`config.mk`:
```
export PLATFORM = ihp-sg13g2
export DESIGN_NAME = fetch_unit
export DESIGN_NICKNAME = d
export VERILOG_FILES = /design/src/rtl/fetch_unit.sv
export SDC_FILE = /design/constraint.sdc
export NUM_CORES = 1
export LEC_CHECK = 0
export BUFFER_PORTS_ARGS = -buffer_cell sg13g2_buf_2
export CAP_MARGIN = 40
export CORE_MARGIN = 20
export CORE_UTILIZATION = 40
export CTS_BUF_LIST = sg13g2_buf_4
export DETAILED_ROUTE_END_ITERATION = 10
export PLACE_DENSITY = 0.69
export SKIP_LAST_GASP = 1
export SYNTH_ARGS = -nofsm -noshare
export SYNTH_HDL_FRONTEND = slang
export SYNTH_SLANG_ARGS = --single-unit
```
`constraint.sdc`:
```
create_clock -name clk -period 1.7 [get_ports clk]
set_clock_uncertainty 0.05 [all_clocks]
set_input_delay 0.34 -clock clk [delete_from_list [all_inputs] [get_ports clk]]
set_output_delay 0.34 -clock clk [all_outputs]
set_load 0.02 [all_outputs]
```
`src/rtl/fetch_unit.sv`:
```
// Instruction fetch front end: 1-cycle-latency ROM reader feeding a 2-entry buffer to decode.
// Optional define FETCH_PERF_COUNTER_EN adds the fetch_count port counting delivered instructions.
`ifndef ROM_ADDRESS_BITWIDTH
`define ROM_ADDRESS_BITWIDTH 8
`endif

module fetch_unit #(
   parameter logic [`ROM_ADDRESS_BITWIDTH-1:0] RESET_PC = '0
) (
   input  logic                             clk,
   input  logic                             reset_n,
   output logic [`ROM_ADDRESS_BITWIDTH-1:0] rom_address,
   input  logic [31:0]                      rom_data,
   input  logic                             redirect_valid,
   input  logic [`ROM_ADDRESS_BITWIDTH-1:0] redirect_pc,
   output logic                             inst_valid,
   input  logic                             inst_ready,
   output logic [31:0]                      inst,
   output logic [`ROM_ADDRESS_BITWIDTH-1:0] inst_pc
`ifdef FETCH_PERF_COUNTER_EN
   ,
   output logic [31:0]                      fetch_count
`endif
);

   localparam int W = `ROM_ADDRESS_BITWIDTH;

   typedef enum logic [1:0] {EMPTY, ONE, TWO} occ_t;

   occ_t         state, state_next;
   logic [W-1:0] pc, pc_next;
   logic         inflight;
   logic [W-1:0] inflight_pc;
   logic [31:0]  tail_inst;
   logic [W-1:0] tail_pc;

   logic         pop, capture, issue;
   logic         head_from_rom, head_from_tail, tail_from_rom;
   logic [1:0]   occ_num, pending;

   assign rom_address = pc;
   assign inst_valid  = (state != EMPTY);
   assign pop         = inst_valid & inst_ready;
   // A redirect squashes the fetch whose data is arriving this cycle.
   assign capture     = inflight & ~redirect_valid;

   always_comb begin
      occ_num = 2'd0;
      case (state)
         ONE:     occ_num = 2'd1;
         TWO:     occ_num = 2'd2;
         default: occ_num = 2'd0;
      endcase
   end

   assign pending = occ_num + {1'b0, inflight};

   always_comb begin
      state_next     = state;
      pc_next        = pc;
      issue          = 1'b0;
      head_from_rom  = 1'b0;
      head_from_tail = 1'b0;
      tail_from_rom  = 1'b0;
      if (redirect_valid) begin
         state_next = EMPTY;
         pc_next    = {redirect_pc[W-1:2], 2'b00};
      end else begin
         issue = (pending <= 2'd1) || ((pending == 2'd2) && pop);
         if (issue) pc_next = pc + W'(4);
         case (state)
            EMPTY: begin
               if (capture) begin
                  head_from_rom = 1'b1;
                  state_next    = ONE;
               end
            end
            ONE: begin
               case ({pop, capture})
                  2'b10: state_next = EMPTY;
                  2'b01: begin
                     tail_from_rom = 1'b1;
                     state_next    = TWO;
                  end
                  2'b11: head_from_rom = 1'b1;
                  default: state_next = ONE;
               endcase
            end
            TWO: begin
               if (pop) begin
                  head_from_tail = 1'b1;
                  if (capture) tail_from_rom = 1'b1;
                  else         state_next    = ONE;
               end
            end
            default: state_next = EMPTY;
         endcase
      end
   end

   always_ff @(posedge clk or negedge reset_n) begin
      if (!reset_n) begin
         state       <= EMPTY;
         pc          <= {RESET_PC[W-1:2], 2'b00};
         inflight    <= 1'b0;
         inflight_pc <= '0;
      end else begin
         state    <= state_next;
         pc       <= pc_next;
         inflight <= issue;
         if (issue) inflight_pc <= pc;
      end
   end

   // Buffer storage: head drives decode directly, tail is the second slot.
   always_ff @(posedge clk or negedge reset_n) begin
      if (!reset_n) begin
         inst      <= '0;
         inst_pc   <= '0;
         tail_inst <= '0;
         tail_pc   <= '0;
      end else begin
         if (head_from_rom) begin
            inst    <= rom_data;
            inst_pc <= inflight_pc;
         end else if (head_from_tail) begin
            inst    <= tail_inst;
            inst_pc <= tail_pc;
         end
         if (tail_from_rom) begin
            tail_inst <= rom_data;
            tail_pc   <= inflight_pc;
         end
      end
   end

`ifdef FETCH_PERF_COUNTER_EN
   always_ff @(posedge clk or negedge reset_n) begin
      if (!reset_n)  fetch_count <= '0;
      else if (pop)  fetch_count <= fetch_count + 32'd1;
   end
`endif

endmodule

```
==> impl_metrics.py, run 1 <==
metrics = {
    "power_and_ir_drop": {
        "sw_frac_of_total": 0.195,
        "p_seq_frac": 0.699,
        "pwr-share-clk": 0.152,
        "leakage_nw": 593,
        "peakVddDrop_mv": 6.31,
        "pwr-share-comb": 0.149,
        "internal-power_mw": 4.44,
        "power_switching_mw": 1.08,
        "p_per_area_nw_per_um2": 670,
    },
    "cells_and_area": {
        "drive_above_1_share": 0.251,
        "multi_input_area_sq_um": 2090,
        "fin_cells": 462,
        "fillers": 984,
        "regArea_sq_um": 4460,
        "antenna_cells": 0,
        "final_net_count": 503,
        "syn_to_final_growth_pct": 16.5,
    },
    "detailed_routing": {
        "wl_mm": 12.9,
        "drt-pass1-iter-count": 4,
        "vias": 2758,
        "wl_per_cell_um": 27.8,
        "first_iter_violations": 145,
        "ant_nets": 0,
        "drc": 0,
        "vias_per_cell": 5.97,
    },
    "synthesis": {
        "synth.distinct_cells": 28,
        "syn_inst": 327,
        "ys_top_cells_by_count": "91 x dfrbpq_1, 46 x mux2_1, 44 x o21ai_1, 43 x inv_1, 40 x a22oi_1",
        "ys.flop_type": "dfrbpq_1",
        "yosysMostFrequentCell": "dfrbpq_1",
        "synthTopCellsByArea": "dfrbpq_1 63%, mux2_1 12%, a22oi_1 6.1%",
        "synth.top_cell.area_share": 0.631,
        "syn_area_sq_um": 7070,
        "yosysTopAreaCell": "dfrbpq_1",
        "ys_ff_latch": 91,
        "avgSynthCellArea_sq_um": 21.6,
        "ys_seq_area_frac": 0.631,
        "yosysWarnings": 1,
    },
    "die": {
        "ioPinCount": 93,
        "die_y_um": 173,
        "core_sq_um": 17000,
        "well_tap_count": 0,
        "initial_utilization": 0.415,
        "fp.dieW_um": 173,
        "num_rows": 34,
        "dieArea_sq_um": 29900,
    },
    "clock_tree": {
        "insertion_delay_ns": 0.28,
        "clockBufferDepth": 2,
        "cts.sink_count": 91,
        "cts_hold_buf": 0,
        "cts_tree": "done",
        "clk_pin_slew_worst_paths_ns": 0.05,
        "htree_levels": 4,
        "cts_inserted_buffers": 17,
        "cts_repair_resize_count": 0,
        "clock-root-buffer": "buf_4",
        "cts_setup_buffers": 0,
    },
    "setup_path": {
        "crit_arrival_ns": 1.47,
        "critPathMostFrequentCell": "buf_1",
        "cp-end-kind": "register",
        "crit_family": "buffers and inverters",
        "crit_slowest_cell": "dfrbpq_1",
        "crit_path_start_kind": "register",
        "cp_max_fo": 8,
        "max_stage_delay_ns": 0.22,
        "crit_path_cell_trace": "nor2b_2 -> nor4_2 -> buf_2 -> buf_1 -> buf_1 -> a22oi_1 -> o21ai_1",
        "worst-path-buf-inv": 3,
        "cp_num_cells": 7,
        "reg2reg_slack_ns": 0.33,
        "crit_required_ns": 1.80,
        "reg2reg_depth": 7,
        "critical_path_class": "reg -> reg",
    },
    "global_routing": {
        "antenna_found_initial": 0,
        "grt_pass1_wl_mm": 20.5,
        "track_usage": 0.0598,
        "grt_overflow": 0,
        "first_global_vias": 3069,
        "grt_max_degree": 17,
    },
    "place": {
        "gp_congestion": 0.538,
        "io_buffers": 86,
        "dp_cells": 440,
        "hpwl_mm": 9.97,
    },
    "sta": {
        "fin_setup_tns_ns": 0,
        "slew_headroom": 0.888,
        "hold_viol_final": 0,
        "tightest_slew_ns": 0.281,
        "rsz0062_at_grt": "false",
        "max_freq_mhz": 730,
        "slew_violations": 0,
        "post-route-period-util": 0.806,
        "setup_viol": 0,
        "min_period_ns": 1.37,
        "drv_fanout": 1,
    },
    "min_path": {
        "hold_depth": 3,
        "min_path_type": "in -> reg",
    },
    "flow_run": {
        "max_cap_violations": 0,
    },
    "run_status": {
        "violations": "fanout limit",
        "outcome": "complete, but fails checks",
    },
}
[layer usage]
layer | routed length (um) | GRT usage | up-vias
Metal2 | 6730 | 0.143 | 1263
Metal3 | 6020 | 0.101 | 25
Metal1 | - | - | 1470
Metal5 | 0 | 0 | -
Metal4 | 121 | 0 | 0
[final cells by class]
type | count | share of cell area
clock inverters | 5 | 0.00331
flip-flops and latches | 91 | 0.542
inverters | 43 | 0.0284
repair buffers | 133 | 0.140
tie cells | 4 | 0.00353
clock buffers | 17 | 0.0300
multi-input cells | 169 | 0.253
[final timing paths]
kind | start | to
min in group asynchronous | reset_n | tail_inst[8]
hold reg to reg | inst[13] | inst[13]
hold / removal | redirect_pc[4] | rom_address[4]
setup reg to reg | state[0] | inst[6]
max in group asynchronous | reset_n | inst[18]
setup / recovery | state[0] | inst[6]
[tightest hold or removal path: stages]
cell	delay (ns)
buf_2	0.06
nand2_1	0.04
o21ai_1	0.04
[layout by cell type (no fill, tap or decap)]
cell type  instances
buf_2             93
dfrbpq_1          91
inv_1             48
mux2_1            46
o21ai_1           44
a22oi_1           40
buf_1             39
buf_4             17
nand2_1            7
nor2_1             5
a221oi_1           4
xnor2_1            4
tielo              4
nand2b_1           3
nand3_1            3
nor2b_1            2
nor2b_2            1
nand2b_2           1
nand2_2            1
nor3_1             1
nor3_2             1
nor4_2             1
or2_1              1
nand4_1            1
xor2_1             1
and2_1             1
a21o_1             1
buf_8              1
[registers in the layout (all words and copies together) (netlist names)]
name	count
inst_pc	6
tail_pc	6
inst	32
tail_inst	32
inflight_pc	6
state	2
inflight	1
rom_address	6
[power groups by stage]
stage | registers (mW) | logic (mW) | clock network [mW]
floorplan | 3.96 | 0.397 | 0
global route | 3.90 | 0.912 | 0.943
global placement | 3.87 | 0.820 | 0
CTS | 3.86 | 0.841 | 0.866
finish | 3.86 | 0.821 | 0.840
detailed placement | 3.90 | 0.833 | 0
[kinds of logic after synthesis]
logic type	after synthesis	share of synthesized area
AO/OA/AOI/OAI	89	0.128
XOR/XNOR	5	0.0103
buffers and inverters	66	0.0729
flip-flops	91	0.631
multiplexers	46	0.118
other	1	0.00103
AND/OR/NAND/NOR	29	0.0388
[metrics by stage]
step	setup slack, ns	hold WS, ns	util	power (mW)	instance area, sq um
2_1_floorplan	0.584	0.250	-	4.36	7090
3_5_place_dp	0.170	0.240	0.467	4.73	7960
5_1_grt	0.196	0.133	0.483	5.76	8230
3_3_place_gp	0.204	0.238	0.467	4.69	7960
6_report	0.329	0.168	0.483	5.52	8230
4_1_cts	0.322	0.150	0.483	5.57	8230
Note: power is estimated with default switching activity, not from simulation.
==> run 2: changes to the inputs <==
==> constraint.sdc (replaced) <==
create_clock -name clk -period 1.3 [get_ports clk]
set_clock_uncertainty 0.05 [all_clocks]
set_input_delay 0.26 -clock clk [delete_from_list [all_inputs] [get_ports clk]]
set_output_delay 0.26 -clock clk [all_outputs]
set_load 0.02 [all_outputs]
==> run 2 against run 1 <==
  * The run still ends with fanout limit unresolved
  * Flip-flop and latch count unchanged
  * Global-route usage increased by 0.13 points
  * Die area stayed put
  * Sequential share of layout area fell by 0.61 points
  * Fmax grew 18%
  * Worst setup slack lost 0.20 ns
  * Design area up 1.1%
  * Worst hold slack worse by 0.079 ns
  * Sequential power increased by 31%
  * Cell count rose by 0.43%
  * Critical endpoint is now inflight_pc[3]
  * Combinational power grew 34%
  * Clock power up 31%
==> impl_metrics.py, run 2 (same netlist as run 1, synthesis figures left out) <==
metrics = {
    "run_status": {
        "outcome": "complete, but fails checks",
        "violations": "fanout limit",
    },
    "setup_path": {
        "reg2reg_from": "state[1]",
        "cp_max_fo": 7,
        "cp-end-kind": "register",
        "crit_path_start_kind": "register",
        "crit_required_ns": 1.42,
        "cp-startpoint": "state[1]",
        "crit_slowest_cell": "dfrbpq_1",
        "crit_path_cell_trace": "nor2b_1 -> a22oi_1 -> nand2b_1 -> buf_1 -> mux2_1",
        "max_stage_delay_ns": 0.26,
        "crit_arrival_ns": 1.29,
        "critical_path_class": "reg -> reg",
    },
    "cells_and_area": {
        "reg.largest.list": "inst x32, tail_inst x32",
        "fillers": 958,
        "syn_to_final_growth_pct": 17.8,
        "final_cell_area_sq_um": 8330,
        "fin_util": 0.489,
        "antenna_cells": 0,
        "final_cell_mix": "99 x buf_2, 91 x dfrbpq_1, 48 x inv_1",
        "multi_input_area_sq_um": 2090,
        "final_net_count": 505,
        "drive_above_1_share": 0.278,
        "regArea_sq_um": 4460,
        "final_common_cell": "buf_2",
    },
    "die": {
        "die_y_um": 173,
        "dieArea_sq_um": 29900,
        "initial_utilization": 0.415,
        "ioPinCount": 93,
        "core_sq_um": 17000,
        "fp.dieW_um": 173,
        "num_rows": 34,
        "well_tap_count": 0,
    },
    "place": {
        "io_buffers": 86,
        "hpwl_mm": 10.2,
        "placed_area_sq_um": 8050,
        "gp_congestion": 0.533,
        "pre_cts_slack_ns": 0.0488,
    },
    "power_and_ir_drop": {
        "internal-power_mw": 5.82,
        "p_seq_frac": 0.697,
        "pwr-share-comb": 0.152,
        "pwr-share-clk": 0.151,
        "leakage_nw": 594,
        "sw_frac_of_total": 0.196,
        "p_per_area_nw_per_um2": 869,
        "peakVddDrop_mv": 7.74,
        "power.total_mw": 7.24,
        "power_switching_mw": 1.42,
    },
    "flow_run": {
        "max_cap_violations": 0,
    },
    "sta": {
        "fin_setup_tns_ns": 0,
        "setup_slack_ns": 0.134,
        "min_period_ns": 1.17,
        "max_freq_mhz": 857,
        "rsz0062_at_grt": "false",
        "drv_fanout": 1,
        "post-route-period-util": 0.897,
        "hold_viol_final": 0,
        "tightest_slew_ns": 0.261,
        "slew_headroom": 0.896,
        "setup_viol": 0,
        "slew_violations": 0,
    },
    "detailed_routing": {
        "wl_mm": 13.2,
        "wl_metal2_mm": 7.12,
        "drc": 0,
        "wl_metal4_um": 94,
        "vias": 2780,
        "drt-pass1-iter-count": 4,
        "first_iter_violations": 98,
        "ant_nets": 0,
        "dr_wl_metal3_mm": 6.01,
        "vias_per_cell": 5.99,
        "top_layer": "Metal4",
        "wl_per_cell_um": 28.5,
    },
    "clock_tree": {
        "cts_hold_buf": 0,
        "cts.sink_count": 91,
        "cts_inserted_buffers": 17,
        "clk_pin_slew_worst_paths_ns": 0.05,
        "cts_setup_buffers": 0,
        "cts_tree": "done",
        "clock-root-buffer": "buf_4",
        "htree_levels": 4,
        "clockBufferDepth": 2,
        "insertion_delay_ns": 0.29,
        "cts_repair_resize_count": 0,
    },
    "global_routing": {
        "grt_max_degree": 17,
        "grt_pass1_wl_mm": 20.8,
        "track_usage": 0.0611,
        "first_global_vias": 3075,
        "antenna_found_initial": 0,
        "grt_overflow": 0,
    },
    "min_path": {
        "hp-start": "redirect_pc[6]",
        "min_path_type": "in -> reg",
    },
}
-- run 2: changes by cell type in the layout (fill, tap and decap cells not counted), sizes merged --
cell  before  now
buf      150  152
-- run 2: path summary, 6_finish.rpt --
kind	to	slack, ns	depth (start not counted)
max	inflight_pc[3]	0.13	5
min	rom_address[6]	0.09	3
max reg2reg	inflight_pc[3]	0.13	5
min reg2reg	inst_pc[2]	0.25	2
max in group asynchronous	inst[14]	0.58	3
min in group asynchronous	rom_address[4]	0.17	1
-- run 2: per-layer routing --
layer	up-vias	global-route usage
Metal3	24	0.100
Metal4	0	0
Metal2	1281	0.150
Metal1	1475	-
Metal5	-	0
-- run 2: per-stage QoR --
stage               cells  hold slack (ns)
floorplan             330            0.250
detailed placement    442            0.239
global placement      442            0.238
finish                464           0.0897
CTS                   464           0.0672
global route          464           0.0487
-- run 2: cell type report --
cell class	instances	area share
inverter	43	0.0281
multi-input combinational	169	0.251
clock inverter	5	0.00327
sequential	91	0.535
tie	4	0.00349
timing repair buffer	135	0.149
clock buffer	17	0.0296
-- run 2: worst max-delay path: cells and delay by family (launching register included) --
kind,cells,cell delay (ns)
buf+inv,1,0.14
simple gates,2,0.30
mux,1,0.18
flops,1,0.26
compound gates,1,0.12
-- run 2: power by group through the flow --
| stage | logic, mW | registers, mW | clock network (mW) |
|---|---|---|---|
| after floorplan | 0.519 | 5.18 | 0 |
| after global placement | 1.09 | 5.07 | 0 |
| after detailed placement | 1.11 | 5.10 | 0 |
| after CTS | 1.12 | 5.05 | 1.13 |
| after global routing | 1.21 | 5.11 | 1.22 |
| final | 1.10 | 5.04 | 1.10 |
==> run 3: changes to the inputs <==
--- a/config.mk
+++ b/config.mk
@@ -5,13 +5,14 @@
 export SDC_FILE = /design/constraint.sdc
 export NUM_CORES = 1
 export LEC_CHECK = 0
+export ABC_AREA = 1
 export BUFFER_PORTS_ARGS = -buffer_cell sg13g2_buf_2
 export CAP_MARGIN = 40
 export CORE_MARGIN = 20
 export CORE_UTILIZATION = 40
-export CTS_BUF_LIST = sg13g2_buf_4
+export CTS_BUF_LIST = sg13g2_buf_16
 export DETAILED_ROUTE_END_ITERATION = 10
-export PLACE_DENSITY = 0.69
+export PLACE_DENSITY = 0.68
 export SKIP_LAST_GASP = 1
 export SYNTH_ARGS = -nofsm -noshare
 export SYNTH_HDL_FRONTEND = slang
==> run 3 against run 2 <==
  * The flow still finishes with violations (fanout limit)
  * Utilization rose by 2.5 points
  * Synthesized cell count rose by 43%
  * Critical path depth rose by 3
  * Clock-buffer cell count did not move
  * Via count rose by 16%
  * Largest cell class unchanged
  * Sequential power barely moved
  * Flip-flop and latch count did not move
  * Worst hold slack improved by 0.097 ns
  * Critical endpoint is now inst[28]
  * First-iteration DRC count rose by 15%
  * Synthesized area rose by 6.1%
  * Cell count rose by 31%
  * Register-to-register slack barely moved
==> impl_metrics.py, run 3 <==
metrics = {
    "sta": {
        "drv_fanout": 1,
        "slew_headroom": 0.907,
        "tightest_slew_ns": 0.234,
        "setup_slack_ns": 0.136,
        "hold_viol_final": 0,
        "slew_violations": 0,
        "min_period_ns": 1.16,
        "post-route-period-util": 0.895,
        "fin_setup_tns_ns": 0,
        "rsz0062_at_grt": "false",
        "max_freq_mhz": 859,
        "setup_viol": 0,
    },
    "die": {
        "num_rows": 35,
        "initial_utilization": 0.416,
        "well_tap_count": 0,
        "dieArea_sq_um": 31300,
        "fp.dieW_um": 177,
        "ioPinCount": 93,
        "core_sq_um": 18000,
        "die_y_um": 177,
    },
    "run_status": {
        "violations": "fanout limit",
        "outcome": "complete, but fails checks",
    },
    "detailed_routing": {
        "wl_mm": 13.9,
        "dr_wl_metal3_mm": 6.34,
        "wl_metal2_mm": 7.48,
        "drt-pass1-iter-count": 4,
        "drc": 0,
        "wl_metal4_um": 91,
        "top_layer": "Metal4",
        "vias_per_cell": 5.33,
        "wl_per_cell_um": 22.9,
        "first_iter_violations": 113,
        "vias": 3236,
        "ant_nets": 0,
    },
    "power_and_ir_drop": {
        "pwr-share-clk": 0.307,
        "p_per_area_nw_per_um2": 968,
        "internal-power_mw": 7.18,
        "power_switching_mw": 1.79,
        "pwr-share-comb": 0.129,
        "leakage_nw": 608,
        "peakVddDrop_mv": 19.2,
        "sw_frac_of_total": 0.200,
        "p_seq_frac": 0.564,
    },
    "synthesis": {
        "synth_comb_area_leader": "compound AO/OA/AOI/OAI gates",
        "synth.top_cell.area_share": 0.595,
        "synth.mux.area_fraction": 0,
        "yosys.area_share.simple": 0.130,
        "avgSynthCellArea_sq_um": 16.1,
        "syn_area_sq_um": 7500,
        "synthXorXnorAreaFrac": 0.00581,
        "ys_top_cells_by_count": "91 x dfrbpq_1, 91 x o21ai_1, 84 x inv_1, 63 x nand2_1, 41 x a21oi_1",
        "synth.distinct_cells": 19,
        "ys_seq_area_frac": 0.595,
        "yosysWarnings": 1,
        "syn_inst": 466,
        "yosysTopAreaCell": "dfrbpq_1",
        "ys.flop_type": "dfrbpq_1",
        "ys_ff_latch": 91,
        "synth_compound_area_frac": 0.160,
        "synthTopCellsByArea": "dfrbpq_1 59%, o21ai_1 11%, inv_1 6.1%",
    },
    "setup_path": {
        "crit_arrival_ns": 1.19,
        "critPathMostFrequentCell": "buf_1",
        "critical_path_class": "reg -> reg",
        "reg2reg_slack_ns": 0.14,
        "crit_family": "buffers and inverters",
        "crit_required_ns": 1.32,
        "crit_path_start_kind": "register",
        "reg2reg_depth": 8,
        "reg2reg_from": "state[1]",
        "r2r_end": "inst[28]",
        "crit_path_cell_trace": "inv_2 -> nor2_2 -> nand2_2 -> nor2_1 -> buf_1 -> buf_1 -> a21oi_1 -> o21ai_1",
        "cp_num_cells": 8,
        "max_stage_delay_ns": 0.21,
        "cp-end-kind": "register",
        "cp-startpoint": "state[1]",
        "critPathCapture": "inst[28]",
        "worst-path-buf-inv": 3,
        "cp_max_fo": 8,
        "crit_slowest_cell": "dfrbpq_1",
    },
    "place": {
        "dp_cells": 585,
        "io_buffers": 86,
        "pre_cts_slack_ns": 0.0278,
        "gp_congestion": 0.514,
        "hpwl_mm": 10.7,
    },
    "cells_and_area": {
        "syn_to_final_growth_pct": 23.6,
        "final_net_count": 648,
        "final_cell_mix": "100 x buf_2, 91 x o21ai_1, 91 x dfrbpq_1",
        "fin_util": 0.514,
        "fin_cells": 607,
        "drive_above_1_share": 0.226,
        "reg.largest.list": "inst x32, tail_inst x32",
        "final_common_cell": "buf_2",
        "fillers": 1029,
        "antenna_cells": 0,
    },
    "clock_tree": {
        "clock-root-buffer": "buf_16",
        "cts_tree": "done",
        "cts_inserted_buffers": 17,
        "clockBufferDepth": 2,
        "cts_repair_resize_count": 0,
        "clk_pin_slew_worst_paths_ns": 0.02,
        "cts_hold_buf": 0,
        "cts_setup_buffers": 0,
        "insertion_delay_ns": 0.21,
        "cts.sink_count": 91,
        "htree_levels": 4,
    },
    "global_routing": {
        "antenna_found_initial": 0,
        "grt_overflow": 0,
        "track_usage": 0.0619,
        "grt_max_degree": 17,
        "first_global_vias": 3449,
        "grt_pass1_wl_mm": 21.9,
    },
    "flow_run": {
        "max_cap_violations": 0,
    },
    "min_path": {
        "min_path_type": "in -> reg",
    },
}
[run 3: final cells by class]
class | instances | area [sq um] | area share
Clock inverter | 5 | 27.2 | 0.00294
Tie cell | 4 | 29.0 | 0.00313
Clock buffer | 17 | 771 | 0.0832
Timing Repair Buffer | 142 | 1280 | 0.138
Inverter | 87 | 483 | 0.0521
Sequential cell | 91 | 4460 | 0.481
Multi-Input combinational cell | 261 | 2220 | 0.239
[run 3: worst min-delay path by stage]
stage	startpoint	endpoint	slack (ns)	cells after the start
finish	rom_data[14]	tail_inst[14]	0.19	3
global route	rom_data[7]	tail_inst[7]	0.18	3
CTS	rom_data[14]	tail_inst[14]	0.17	3
detailed placement	tail_inst[5]	tail_inst[5]	0.23	2
global placement	tail_inst[14]	tail_inst[14]	0.23	2
floorplan	tail_inst[0]	tail_inst[0]	0.22	2
[run 3: layer usage]
| layer | global-route usage | vias to the layer above |
|---|---|---|
| Metal1 | - | 1805 |
| Metal2 | 0.153 | 1403 |
| Metal3 | 0.101 | 28 |
| Metal4 | 0 | 0 |
| Metal5 | 0 | - |
[run 3: cell families (layout without fill, tap and decap cells)]
| family | after synthesis | after routing |
|---|---|---|
| AO/OA/AOI/OAI | 132 | 132 |
| AND/OR/NAND/NOR | 126 | 126 |
| buffers and inverters | 113 | 251 |
| flip-flops | 91 | 91 |
| XOR/XNOR | 3 | 3 |
| other | 1 | 4 |
[run 3: stage by stage]
stage               cell area, sq um  power (mW)  hold slack (ns)
floorplan                       7520        5.73            0.218
global placement                8470        6.21            0.228
detailed placement              8470        6.27            0.232
CTS                             9270        9.05            0.170
global route                    9270        9.33            0.179
finish                          9270        8.97            0.187
[run 3: power groups by stage]
stage	logic (mW)	clock network [mW]	registers (mW)
detailed placement	1.17	0	5.10
CTS	1.18	2.79	5.07
floorplan	0.526	0	5.21
global route	1.30	2.90	5.12
global placement	1.14	0	5.07
finish	1.16	2.75	5.07
[run 3: worst reg2reg max path: stages (launching register included)]
cell and delay [ns]:
dfrbpq_1 0.21, inv_2 0.05, nor2_2 0.08, nand2_2 0.07
nor2_1 0.09, buf_1 0.12, buf_1 0.19, a21oi_1 0.11
o21ai_1 0.06
